File: config.mk
export PLATFORM = ihp-sg13g2
export DESIGN_NAME = nibble_serial_cla_subtractor
export DESIGN_NICKNAME = d
export VERILOG_FILES = /design/src/rtl/nibble_serial_cla_subtractor_pkg.sv /design/src/rtl/nibble_serial_cla_subtractor_cla4.sv /design/src/rtl/nibble_serial_cla_subtractor.sv
export SDC_FILE = /design/constraint.sdc
export NUM_CORES = 1
export LEC_CHECK = 0
export BUFFER_PORTS_ARGS = -buffer_cell sg13g2_buf_4
export CAP_MARGIN = 20
export CORE_UTILIZATION = 59
export CTS_CLUSTER_DIAMETER = 200
export DETAILED_ROUTE_END_ITERATION = 7
export MAX_ROUTING_LAYER = Metal4
export PLACE_DENSITY = 0.85
export SETUP_SLACK_MARGIN = 0.1
export SLEW_MARGIN = 20
export SYNTH_ARGS = -nofsm -noshare
export SYNTH_HDL_FRONTEND = slang
export SYNTH_SLANG_ARGS = --single-unit
File: constraint.sdc
create_clock -name i_Clk -period 3 [get_ports i_Clk]
set_input_delay 0.15 -clock i_Clk [delete_from_list [all_inputs] [get_ports i_Clk]]
set_output_delay 0.15 -clock i_Clk [all_outputs]
set_load 0.01 [all_outputs]
File: src/rtl/nibble_serial_cla_subtractor_pkg.sv
// Shared constants and types for the nibble-serial CLA subtractor.
// The slice width is fixed at one nibble.
package nibble_serial_cla_subtractor_pkg;

    localparam int NIBBLE_W = 4;

    typedef enum logic [1:0] {
        ST_IDLE = 2'd0,
        ST_BUSY = 2'd1,
        ST_DONE = 2'd2
    } state_t;

    function automatic int cnt_w(input int n);
        return (n > 1) ? $clog2(n) : 1;
    endfunction

endpackage

File: src/rtl/nibble_serial_cla_subtractor_cla4.sv
// 4-bit carry-lookahead adder slice.
// Reused every cycle by the nibble-serial subtractor.
module four_bit_CLA_adder_verilog (
    input  logic [3:0] i_A,
    input  logic [3:0] i_B,
    input  logic       i_Cin,
    output logic [3:0] o_Sum,
    output logic       o_Cout
);

    logic [3:0] p;
    logic [3:0] g;
    logic [4:0] c;

    assign p = i_A ^ i_B;
    assign g = i_A & i_B;

    assign c[0] = i_Cin;
    assign c[1] = g[0] | (p[0] & c[0]);
    assign c[2] = g[1] | (p[1] & g[0])
                | (p[1] & p[0] & c[0]);
    assign c[3] = g[2] | (p[2] & g[1])
                | (p[2] & p[1] & g[0])
                | (p[2] & p[1] & p[0] & c[0]);
    assign c[4] = g[3] | (p[3] & g[2])
                | (p[3] & p[2] & g[1])
                | (p[3] & p[2] & p[1] & g[0])
                | (p[3] & p[2] & p[1] & p[0] & c[0]);

    assign o_Sum  = p ^ c[3:0];
    assign o_Cout = c[4];

endmodule

File: src/rtl/nibble_serial_cla_subtractor.sv
// Multi-cycle subtractor: A - B - Bin computed as A + ~B + ~Bin,
// one nibble per cycle through a single shared CLA slice.
module nibble_serial_cla_subtractor
    import nibble_serial_cla_subtractor_pkg::*;
#(
    parameter int WIDTH = 16
) (
    input  logic             i_Clk,
    input  logic             i_Rst_n,
    input  logic             i_Valid,
    output logic             o_Ready,
    input  logic [WIDTH-1:0] i_A,
    input  logic [WIDTH-1:0] i_B,
    input  logic             i_Bin,
    output logic             o_Valid,
    input  logic             i_Ready,
    output logic [WIDTH-1:0] o_Diff,
    output logic             o_Bout
);

    localparam int NIBBLES = WIDTH / NIBBLE_W;
    localparam int CW      = cnt_w(NIBBLES);
    localparam logic [CW-1:0] CNT_LAST = CW'(NIBBLES - 1);

    state_t          state;
    state_t          state_nx;
    logic [CW-1:0]   cnt;
    logic [WIDTH-1:0] a_reg;
    logic [WIDTH-1:0] bn_reg;
    logic            carry_reg;
    logic            rdy_en;
    logic            accept;
    logic            step;
    logic            last;
    logic [3:0]      a_nib;
    logic [3:0]      b_nib;
    logic [3:0]      sum;
    logic            cout;

    assign a_nib = a_reg[cnt*NIBBLE_W +: NIBBLE_W];
    assign b_nib = bn_reg[cnt*NIBBLE_W +: NIBBLE_W];
    assign last  = (cnt == CNT_LAST);

    four_bit_CLA_adder_verilog u_slice (
        .i_A   (a_nib),
        .i_B   (b_nib),
        .i_Cin (carry_reg),
        .o_Sum (sum),
        .o_Cout(cout)
    );

    always_ff @(posedge i_Clk or negedge i_Rst_n) begin
        if (!i_Rst_n) begin
            state <= ST_IDLE;
        end else begin
            state <= state_nx;
        end
    end

    always_comb begin
        state_nx = state;
        o_Ready  = 1'b0;
        o_Valid  = 1'b0;
        accept   = 1'b0;
        step     = 1'b0;
        case (state)
            ST_IDLE: begin
                o_Ready = rdy_en;
                if (i_Valid && rdy_en) begin
                    accept   = 1'b1;
                    state_nx = ST_BUSY;
                end
            end
            ST_BUSY: begin
                step = 1'b1;
                if (last) begin
                    state_nx = ST_DONE;
                end
            end
            ST_DONE: begin
                o_Valid = 1'b1;
                if (i_Ready) begin
                    state_nx = ST_IDLE;
                end
            end
            default: state_nx = ST_IDLE;
        endcase
    end

    // rdy_en keeps o_Ready low until the first edge after reset release
    always_ff @(posedge i_Clk or negedge i_Rst_n) begin
        if (!i_Rst_n) begin
            rdy_en    <= 1'b0;
            cnt       <= '0;
            a_reg     <= '0;
            bn_reg    <= '0;
            carry_reg <= 1'b0;
            o_Diff    <= '0;
            o_Bout    <= 1'b0;
        end else begin
            rdy_en <= 1'b1;
            if (accept) begin
                a_reg     <= i_A;
                bn_reg    <= ~i_B;
                carry_reg <= ~i_Bin;
                cnt       <= '0;
            end else if (step) begin
                o_Diff[cnt*NIBBLE_W +: NIBBLE_W] <= sum;
                carry_reg <= cout;
                cnt       <= cnt + 1'b1;
                if (last) begin
                    o_Bout <= ~cout;
                end
            end
        end
    end

endmodule

### Yosys cells after proc, flatten, opt, wreduce, memory -nomap -nowiden

Cells that the tools add are included.

| word-level totals | value |
|---|---|
| flip-flop bits (word level) | 55 |
| output and inout bits | 19 |
| input bits | 37 |
| logic and storage cells | 73 |

| cells by class | value |
|---|---|
| bitwise gates (word level) | 33 |
| equality and inequality tests | 6 |
| reductions and logical operators | 6 |
| add/sub/neg operators | 2 |
| muxes and demuxes | 14 |
| shift-type cells | 4 |

Operators with widths:

| kind | number |
|---|---|
| negation 4 -> 34 bit | 1 |
| variable shift 4 x 34 -> 16 bit, first input constant | 1 |
| variable part select 4 x 34 -> 16 bit | 1 |
| variable part select 16 x 5 -> 4 bit | 2 |
| AND 1 bit | 16 |
| bitwise mux 16 bit | 1 |
| inverter 16 bit | 1 |
| two-way mux 2 bit | 5 |
| bitwise OR 1 bit | 10 |
| XOR 4 bit | 2 |
| two-way mux 1 bit | 7 |
| inequality test 2 bit, second input constant | 3 |
| case mux 2 bit (3 select lines) | 1 |
| AND reduction 3 bit | 2 |
| AND 4 bit | 1 |
| equality test 2 bit, second input constant | 2 |
| inverter 1 bit | 3 |
| adder 2 x 1 -> 2 bit, second input constant | 1 |
| equality test 2 x 1 -> 1 bit, second input constant | 1 |
| logical NOT 2 bit | 1 |
| AND reduction 2 bit | 1 |
| nonzero test 2 bit | 1 |
| logical AND 1 bit | 1 |

### Longest topological paths before layout

Gate-level depths: netlist (run 1).

| depth | value |
|---|---|
| depth in word-level cells | 9 |
| depth in mapped cells | 8 |
| mapped depth without buffers | 5 |

### Modules after synthesis

From an unflattened synthesis (run 1), not the netlist that was laid out.

| unflattened totals | value |
|---|---|
| cells, all modules | 185 |
| area total of the unflattened synthesis | 4448.9 um^2 |

Modules (own cells, without submodules):

| module | seq. area each (um^2) | cells each | area an instance (um^2) | instances |
|---|---|---|---|---|
| nibble_serial_cla_subtractor | 2694.4 | 163 | 4209.4 | 1 |
| four_bit_CLA_adder_verilog | 0.0 | 22 | 239.5 | 1 |

### Least setup slack after synthesis (run 1)

OpenSTA, ideal clock, no wires.

| timing | value |
|---|---|
| kind | reg-to-reg |
| from | register cnt[0] |
| to | register o_Diff[11] |
| arrival | 1171 ps |
| data required time | 2879 ps |
| setup time | 121 ps |
| period minus slack after synthesis | 1293 ps |
| slack | 1707 ps |
| buffers on the path | 1 |
| cell stages (with the launch flop) | 7 |
| cell sequence | dfrbpq_1 > buf_16 > mux4_1 > xnor2_1 > and3_1 > nand4_1 > nand3_1 |

| on the way | value |
|---|---|
| longest elaborated chain between the ends | 9 |
| elaborated cells between the ends (all ways) | 24 |
| classes of those cells | 1 x add/sub; 4 x shift; 1 x mux; 18 x bitwise |

Ends and longest elaborated chain:

| what | line | source |
|---|---|---|
| start, declared | nibble_serial_cla_subtractor.sv:27 | `logic [CW-1:0] cnt;` |
| start signal, assigned | nibble_serial_cla_subtractor.sv:110 | `cnt <= cnt + 1'b1;` |
| variable part select 16 x 5 -> 4 bit, on equally long branches | nibble_serial_cla_subtractor.sv:40, nibble_serial_cla_subtractor.sv:41 |  |
| XOR 4 bit / AND 4 bit (equally long branches) | nibble_serial_cla_subtractor_cla4.sv:15, nibble_serial_cla_subtractor_cla4.sv:16 |  |
| AND 1 bit, on equally long branches | nibble_serial_cla_subtractor_cla4.sv:22, nibble_serial_cla_subtractor_cla4.sv:23, nibble_serial_cla_subtractor_cla4.sv:24 |  |
| bitwise OR 1 bit (tied with other cells) | nibble_serial_cla_subtractor_cla4.sv:22 | `assign c[3] = g[2] \| (p[2] & g[1])` |
| bitwise OR 1 bit / AND 1 bit (equally long branches) | nibble_serial_cla_subtractor_cla4.sv:23, nibble_serial_cla_subtractor_cla4.sv:24 |  |
| bitwise OR 1 bit | nibble_serial_cla_subtractor_cla4.sv:24 | `\| (p[2] & p[1] & p[0] & c[0]);` |
| XOR 4 bit | nibble_serial_cla_subtractor_cla4.sv:30 | `assign o_Sum = p ^ c[3:0];` |
| variable part select 4 x 34 -> 16 bit | nibble_serial_cla_subtractor.sv:108 | `o_Diff[cnt*NIBBLE_W +: NIBBLE_W] <= sum;` |
| bitwise mux 16 bit (*) | nibble_serial_cla_subtractor.sv:108 |  |
| end signal, assigned by index | nibble_serial_cla_subtractor.sv:108 |  |
| end, declared | nibble_serial_cla_subtractor.sv:17 | `output logic [WIDTH-1:0] o_Diff,` |

Every way passes the cells marked *; elsewhere a longest branch is shown, timed or not.
A chain may end at the register's enable or synchronous reset.

### Worst setup path after layout (run 1)

| timing | value |
|---|---|
| from | register cnt[0] |
| to | register o_Diff[7] |

Same word-level chain as after synthesis.

==> flow_summary.toml, run 1 <==
[floorplanning]
die_w_um = 124.4
row_count = 23
die_area_sq_um = 15480
die_h_um = 124.4
start_util = 0.6113
taps = 0
io_pins = 56
core_area_sq_um = 7720

[cts]
cts_root_buf = "buf_4"
clkSinkCount = 55
insertion_delay_ns = 0.23
max-clock-path-buffers = 2
cts_buffers = 9
post_cts.repair.setup_buffers = 0
hold_buffers = 0
clk_pin_slew_ns = 0.05
htree_levels = 3
cts_tree = "built"
ctsResizeCount = 0

[synth]
syn_inst = 225
synth_common_cells = "55 x dfrbpq_1, 27 x nand2_1, 25 x o21ai_1"
ys_ff_latch = 55
synth_area_sq_um = 4719
avgSynthCellArea_sq_um = 20.97
ys_seq_area_frac = 0.5710
ys.warnings.count = 1
yosysMostFrequentCell = "dfrbpq_1"
ys.flop_type = "dfrbpq_1"
yosys.area.top_type = "dfrbpq_1"
yosysUniqueCellTypes = 28
synth_area_leaders = "dfrbpq_1 57%, mux2_1 9.2%, mux4_1 6.5%, o21ai_1 4.8%, nand2_1 4.2%"
synth_top_area_frac = 0.5710
syn-num-nets = 262

[sta]
grt_setup_unrepaired = "false"
skew_ns = 0.004315
fanout_violations = 0
worst_slew_pin_slew_ns = 0.3598
setup_viol_count_final = 0
tns_ns = 0
slew_headroom = 0.8565
fin_crit_sh = 0.5423
finalCriticalPeriod_ns = 1.627
maxSlewViolCount = 0
hold_viol = 0
fmax_mhz = 614.6

[finish]
drive_gt1_frac = 0.2126
nets = 339
area_growth_pct = 20.45
final-seq-area_sq_um = 2694
nFillCells = 339
num_antenna_cells = 0
multi_input_area_sq_um = 1862

[setup_path]
cp_data_required_time_ns = 3.10
startpoint_type = "register"
crit_path_end_kind = "register"
crit_family = "buffers and inverters"
path_common_cell = "buf_1"
worst-setup-path-type = "reg2reg"
max_stage_delay_ns = 0.30
crit_path_top_delay_cell = "buf_1"
critPathBufInv = 3
path_cells = "buf_1, mux4_1, and2_1, buf_1, buf_1, nor2_1, a22oi_1, nand4_1"
path_max_fanout = 8
cp.arrival_ns = 1.73

[global_routing]
antenna_found_initial = 0
grt-ovfl-total = 0
grt_usage = 0.1022
grt_max_degree = 9
grt_pass1_wl_mm = 12.79
grt_pass1_vias = 2004

[detailed_routing]
viasPerCell = 6.176
num_vias = 1859
drtPass1Iterations = 4
wire_per_inst_um = 26.25
drt_wl_total_mm = 7.902
drt_iter0_markers = 91
ant_nets = 0
route.detailed.drc = 0

[placed_design]
portBuffers = 55
dp_hpwl_mm = 6.534
gp_congestion = 0.6240

[flow_run]
max_cap_violations = 0

[outcome]
outcome = "finished, final reports clean"

[min_path]
min_path_type = "in2reg"
-- area by class of cell --
type | instances | area share
clock buffers | 9 | 0.02298
inverters | 1 | 0.0009575
clock inverters | 1 | 0.0009575
repair buffers | 80 | 0.1724
multi-input cells | 154 | 0.3275
tie cells | 1 | 0.001277
flip-flops and latches | 55 | 0.4740
-- path summary, 6_finish.rpt --
| check | startpoint | end | slack [ns] | cells past startpoint |
|---|---|---|---|---|
| setup / recovery | cnt[0] | o_Diff[7] | 1.37 | 8 |
| hold / removal | i_B[5] | bn_reg[5] | 0.07 | 2 |
| hold reg to reg | bn_reg[5] | bn_reg[5] | 0.29 | 2 |
| setup reg to reg | cnt[0] | o_Diff[7] | 1.37 | 8 |
| max in group asynchronous | i_Rst_n | bn_reg[8] | 2.23 | 4 |
| min in group asynchronous | i_Rst_n | a_reg[10] | 0.12 | 1 |
-- stage by stage --
| step | hold WS [ns] | setup WS (ns) | utilization | cell area [sq um] | cells |
|---|---|---|---|---|---|
| finish | 0.06976 | 1.373 | 0.7363 | 5685 | 301 |
| global route | 0.04120 | 1.246 | 0.7363 | 5685 | 301 |
| CTS | 0.05929 | 1.385 | 0.7363 | 5685 | 301 |
| detailed placement | 0.2799 | 1.400 | 0.7187 | 5548 | 291 |
| global placement | 0.2776 | 1.461 | 0.7187 | 5548 | 291 |
| floorplan | 0.2313 | 1.708 | - | 4719 | 225 |
-- cells by family (layout without fill, tap and decap cells) --
kind of cell              count (synthesis)  after routing  share of synthesized area
DFF                                      55             55                     0.5710
xor gates and xnor gates                  7              7                    0.02153
muxes                                    32             32                     0.1569
other                                     1              1                   0.001538
buffers and inverters                    15             91                    0.03307
AOI/OAI and AO/OA                        40             40                    0.08222
and+or+nand+nor                          75             75                     0.1338
-- routing by layer --
layer,vias up,track usage,wire (um)
Metal5,-,-,0
Metal4,0,0.001214,280
Metal3,44,0.1121,3432
Metal2,808,0.1899,4189
Metal1,1007,-,-
-- placed cells by master, fill, tap and decap left out --
cell       n
nor3_1     6
and2_1     7
nand3_1    9
inv_1      2
mux2_1    24
or2_1      2
xnor2_1    6
xor2_1     1
nand4_1    3
buf_4     64
dfrbpq_1  55
nor2_1    11
a21o_1     2
nor2b_1    4
a21oi_1    5
o21ai_1   25
nand2_1   27
buf_1     25
and3_1     1
tiehi      1
mux4_1     8
nand2b_1   2
a221oi_1   1
a22oi_1    7
nand3b_1   2
or3_1      1
Power of run 1 is not shown: default switching activity piles up to over one toggle a cycle in this logic, so the estimate is an artifact.
==> inputs of run 2 (changes only) <==
Settings changed: ABC_AREA set to 1, CORE_UTILIZATION 59 to 54, PLACE_DENSITY 0.85 to 0.79.
Clock period 3 ns to 1.5 ns, I/O delays scaled along.
==> run 2 against run 1 <==
Die area increased by 1.8%. First-iteration DRC count increased by 59%. Highest routed layer unchanged. Largest cell class unchanged. Utilization increased by 0.70 points. Flip-flop and latch count unchanged. Worst setup slack got worse by 1.2 ns. Area after synthesis decreased by 6.1%. Cell count increased by 12%.
==> flow_summary.toml, run 2 <==
[outcome]
outcome = "finished, final reports clean"

[setup_path]
worst-setup-path-type = "reg2reg"
reg2reg_slack_ns = 0.16
crit_family = "simple AND/OR/NAND/NOR gates"
startpoint_type = "register"
cp.arrival_ns = 1.45
path_cells = "buf_8, nor2_2, nand2_1, o21ai_1, nand2b_1, nor2_2, o21ai_1, xor2_1, mux2_1"
r2r_start = "cnt[0]"
cp_data_required_time_ns = 1.61
max_stage_delay_ns = 0.23
crit_path_top_delay_cell = "dfrbpq_2"
path_max_fanout = 6
critPathBufInv = 1
rr_worst_depth = 9
crit_path_end_kind = "register"
timing.rr.end = "o_Diff[6]"

[detailed_routing]
drt_iter0_markers = 145
drtPass1Iterations = 4
wire_per_inst_um = 23.81
drt_wl_total_mm = 8.024
route.detailed.drc = 0
num_vias = 1917
ant_nets = 0
viasPerCell = 5.688

[cts]
cts_root_buf = "buf_4"
insertion_delay_ns = 0.23
cts_tree = "built"
cts_buffers = 9
max-clock-path-buffers = 2
clkSinkCount = 55
htree_levels = 3
clk_pin_slew_ns = 0.05

[floorplanning]
die_h_um = 125.6
die_w_um = 125.6
taps = 0
io_pins = 56
die_area_sq_um = 15770
core_area_sq_um = 7845
start_util = 0.5648
row_count = 23

[sta]
hold_viol = 0
slew_headroom = 0.8523
worst_slew_pin_slew_ns = 0.3704
skew_ns = 0.005291
fin_crit_sh = 0.8923
finalCriticalPeriod_ns = 1.338
fmax_mhz = 747.1
fanout_violations = 0
grt_setup_unrepaired = "true"
maxSlewViolCount = 0
tns_ns = 0
setup_viol_count_final = 0

[finish]
nets = 375
final_cell_mix = "64 x buf_4, 53 x dfrbpq_1, 43 x nand2_1, 25 x buf_1"
layout_commonest_cell = "buf_4"
instances_no_fill = 337
num_antenna_cells = 0
area_growth_pct = 31.61
drive_gt1_frac = 0.2700

[min_path]
min_path_type = "in2reg"
min_path_cells = 2
holdPathEnd = "a_reg[11]"
hp-start = "i_A[11]"

[synth]
synth_top_area_frac = 0.6082
ys_ff_latch = 55
syn-num-nets = 270
ys.warnings.count = 1
ys.flop_type = "dfrbpq_1"
synth_area_leaders = "dfrbpq_1 61%, mux2_1 8.2%, nand2_1 7.0%, o21ai_1 4.1%, nor2_1 3.3%"
yosysMostFrequentCell = "dfrbpq_1"
synth_common_cells = "55 x dfrbpq_1, 43 x nand2_1, 20 x mux2_1, 20 x nor2_1, 20 x o21ai_1"
yosys.area.top_type = "dfrbpq_1"
yosysUniqueCellTypes = 23
synth_area_sq_um = 4431
syn_inst = 233
ys_seq_area_frac = 0.6082
avgSynthCellArea_sq_um = 19.02

[flow_run]
max_cap_violations = 0

[pwr]
power.leakage_uw = 0.1773
peakVddDrop_uv = 9290
power.density_nw_per_um2 = 1005

[global_routing]
grt-ovfl-total = 0
grt_max_degree = 9
grt_usage = 0.1012
grt_pass1_wl_mm = 12.74
grt_pass1_vias = 2075
antenna_found_initial = 0

[placed_design]
gp_congestion = 0.6483
dp_hpwl_mm = 6.204
portBuffers = 55
dpl.cell_count = 303
run 2: cell count changes after synthesis, sizes merged, moves of 8 or more:
cell,previous run,this run
a21oi,5,15
inv,1,11
mux4,8,0
nor2,11,26
nand2,27,48
run 2: logic make-up after synthesis:
kind of cell,after synthesis,share of synthesized area
xor gates and xnor gates,5,0.01638
buffers and inverters,19,0.03440
other,1,0.001638
and+or+nand+nor,88,0.1601
muxes,20,0.08191
AOI/OAI and AO/OA,45,0.09738
DFF,55,0.6082
run 2: layer usage:
layer	vias to the layer above	routed length [um]	GRT usage
Metal3	28	3634	0.1127
Metal5	-	0	-
Metal4	0	133	0
Metal1	1034	-	-
Metal2	855	4256	0.1871
run 2: worst max path at each step:
stage               startpoint         end  depth (start not counted)
global route            cnt[1]  o_Diff[15]                         12
CTS                     cnt[1]   o_Diff[6]                          8
detailed placement      cnt[0]   o_Diff[6]                          8
finish                  cnt[0]   o_Diff[6]                          9
global placement        cnt[0]   o_Diff[6]                          8
floorplan               cnt[0]  o_Diff[15]                         13
run 2: power by group:
group / switching (uW) / total (uW) / internal, uW
Clock: 281 / 504 / 223
Sequential: 278 / 3220 / 2950
Combinational: 1110 / 2130 / 1020
Total: 1670 / 5860 / 4190
run 2: what timing repair did:
item,in CTS,in global routing
hold endpoints to repair,16,0
endpoints found under the setup margin,10,14
hold buffers,16,0
resized for setup,2,9
setup buffers,3,5
pin swaps,1,3
run 2: final cells by class:
type,count,area (sq um)
clock buffer,9,130.6
tie,1,7.258
sequential,55,2698
timing repair buffer,102,1325
multi-input combinational,158,1602
clock inverter,1,5.443
fill,320,2014
inverter,11,63.50
run 2: metrics by stage:
stage | util | power (uW) | setup slack (ns) | cell area, sq um | hold WS [ns]
CTS | 0.7308 | 5736 | 0.1061 | 5734 | 0.01741
global placement | 0.6769 | 5108 | 0.1082 | 5311 | 0.2287
floorplan | - | 4490 | 0.3264 | 4431 | 0.1565
finish | 0.7433 | 5859 | 0.1616 | 5831 | 0.02635
global route | 0.7433 | 6188 | 0.05472 | 5831 | 0.002693
detailed placement | 0.6769 | 5186 | 0.04124 | 5311 | 0.2292
No activity file was read; power rests on OpenSTA's default activity.
==> inputs of run 3 (changes only) <==
--- a/config.mk
+++ b/config.mk
@@ -9,3 +9,2 @@
 export BUFFER_PORTS_ARGS = -buffer_cell sg13g2_buf_4
-export CAP_MARGIN = 20
 export CORE_UTILIZATION = 54
@@ -16,3 +15,3 @@
 export SETUP_SLACK_MARGIN = 0.1
-export SLEW_MARGIN = 20
+export SLEW_MARGIN = 25
 export SYNTH_ARGS = -nofsm -noshare
==> constraint.sdc (replaced) <==
create_clock -name i_Clk -period 1.5 [get_ports i_Clk]
set_input_delay 0.3 -clock i_Clk [delete_from_list [all_inputs] [get_ports i_Clk]]
set_output_delay 0.3 -clock i_Clk [all_outputs]
set_load 0.01 [all_outputs]
==> run 3 against run 2 <==
Routed wire length up 0.52%. First-iteration DRC count down 11%. Clock power up 2%. Sequential power about the same. Die area unchanged. Utilization down 3.3 points. Sequential share of layout area up 2.2 points. Cell count down 3.3%. Non-clock buffer count down 11. Largest cell class unchanged.
==> flow_summary.toml, run 3 (synthesis gave the netlist of run 2 again) <==
[outcome]
outcome = "finished, final reports clean"

[setup_path]
path_max_fanout = 7
worst-setup-path-type = "reg2reg"
cp_data_required_time_ns = 1.61
crit_path_end_kind = "register"
rr_worst_depth = 12
cp.arrival_ns = 1.46
reg2reg_slack_ns = 0.14
startpoint_type = "register"

[global_routing]
grt-ovfl-total = 0
grt_pass1_vias = 1991
grt_max_degree = 9
grt_pass1_wl_mm = 12.77
grt_usage = 0.1025
antenna_found_initial = 0

[sta]
hold_viol = 0
fmax_mhz = 736.1
whs_ns = 0.2130
tns_ns = 0
slew_headroom = 0.8626
grt_setup_unrepaired = "true"
finalCriticalPeriod_ns = 1.359
worst_slew_pin_slew_ns = 0.3446
skew_ns = 0.003763
maxSlewViolCount = 0
setup_viol_count_final = 0
fanout_violations = 0
fin_crit_sh = 0.9057

[min_path]
min_path_type = "in2reg"
min_path_cells = 2

[cts]
htree_levels = 3
insertion_delay_ns = 0.24
cts_buffers = 9
cts_tree = "built"
clk_pin_slew_ns = 0.05
clkSinkCount = 55
max-clock-path-buffers = 2
cts_root_buf = "buf_4"

[flow_run]
max_cap_violations = 0

[detailed_routing]
drtPass1Iterations = 5
viasPerCell = 5.758
ant_nets = 0
route.detailed.drc = 0
drt_wl_total_mm = 8.066
drt_iter0_markers = 129
wire_per_inst_um = 24.74
num_vias = 1877

[floorplanning]
io_pins = 56
start_util = 0.5648
die_area_sq_um = 15770
core_area_sq_um = 7845
die_w_um = 125.6
taps = 0
die_h_um = 125.6
row_count = 23

[finish]
drive_gt1_frac = 0.2699
layout_commonest_cell = "buf_4"
nFillCells = 345
final_cell_mix = "64 x buf_4, 53 x dfrbpq_1, 43 x nand2_1, 30 x buf_1"
num_antenna_cells = 0
area_growth_pct = 25.76
instances_no_fill = 326
nets = 364

[placed_design]
portBuffers = 55
dp_hpwl_mm = 6.263
gp_congestion = 0.6381
dpl.cell_count = 304

[pwr]
power.leakage_uw = 0.1860
power.density_nw_per_um2 = 1042
power_uw = 5807
peakVddDrop_uv = 17680
-- run 3: cell count changes in the layout (fill, tap and decap cells not counted), sizes merged --
cell / before / now
buf: 95 / 100
dlygate4sd3: 16 / 0
-- run 3: final timing paths --
check / from / to
max: cnt[1] / o_Diff[11]
max in group asynchronous: i_Rst_n / a_reg[4]
max reg2reg: cnt[1] / o_Diff[11]
min reg2reg: bn_reg[12] / bn_reg[12]
min in group asynchronous: i_Rst_n / a_reg[3]
min: i_B[14] / bn_reg[14]
-- run 3: per-layer routing --
metal   global-route usage  wire, um  vias to the layer above  share of wire
Metal1                   -         -                     1016              -
Metal3              0.1230      3779                       39           0.47
Metal4            0.002415       220                        0          0.027
Metal5                   -         0                        -              0
Metal2              0.1754      4066                      822           0.50
-- run 3: area by class of cell --
cell class | instances | area [sq um] | area share
Tie cell | 1 | 7.258 | 0.001303
Multi-Input combinational cell | 158 | 1580 | 0.2836
Sequential cell | 55 | 2698 | 0.4842
Clock buffer | 9 | 130.6 | 0.02345
Inverter | 11 | 65.32 | 0.01172
Clock inverter | 1 | 5.443 | 0.0009769
Timing Repair Buffer | 91 | 1085 | 0.1947
-- run 3: power breakdown --
part	internal (uW)	total, uW	switching [uW]
sequential	2940	3220	279
clock	223	514	291
combinational	991	2070	1080
-- run 3: worst max-delay path, cell delays in order, from the launching register on --
cell and delay, ns:
dfrbpq_2 0.24, buf_2 0.11, nor2_2 0.04, buf_2 0.10
buf_1 0.08, buf_1 0.06, nand2_1 0.03, nand4_1 0.14
xor2_1 0.15, inv_1 0.05, nand3_1 0.10, nand2_2 0.07
a21oi_1 0.06
-- run 3: metrics by stage --
stage	setup slack (ns)	utilization	cell area (sq um)
2_1_floorplan	0.3264	-	4431
3_3_place_gp	0.08353	0.6774	5314
3_5_place_dp	0.03135	0.6774	5314
4_1_cts	0.1094	0.6970	5469
5_1_grt	0.07738	0.7102	5572
6_report	0.1415	0.7102	5572
-- run 3: timing repair --
action	in CTS	in global routing
setup buffers	2	10
endpoints found under the setup margin	10	14
pin swaps	2	7
hold buffers	0	0
gates resized for setup	2	7
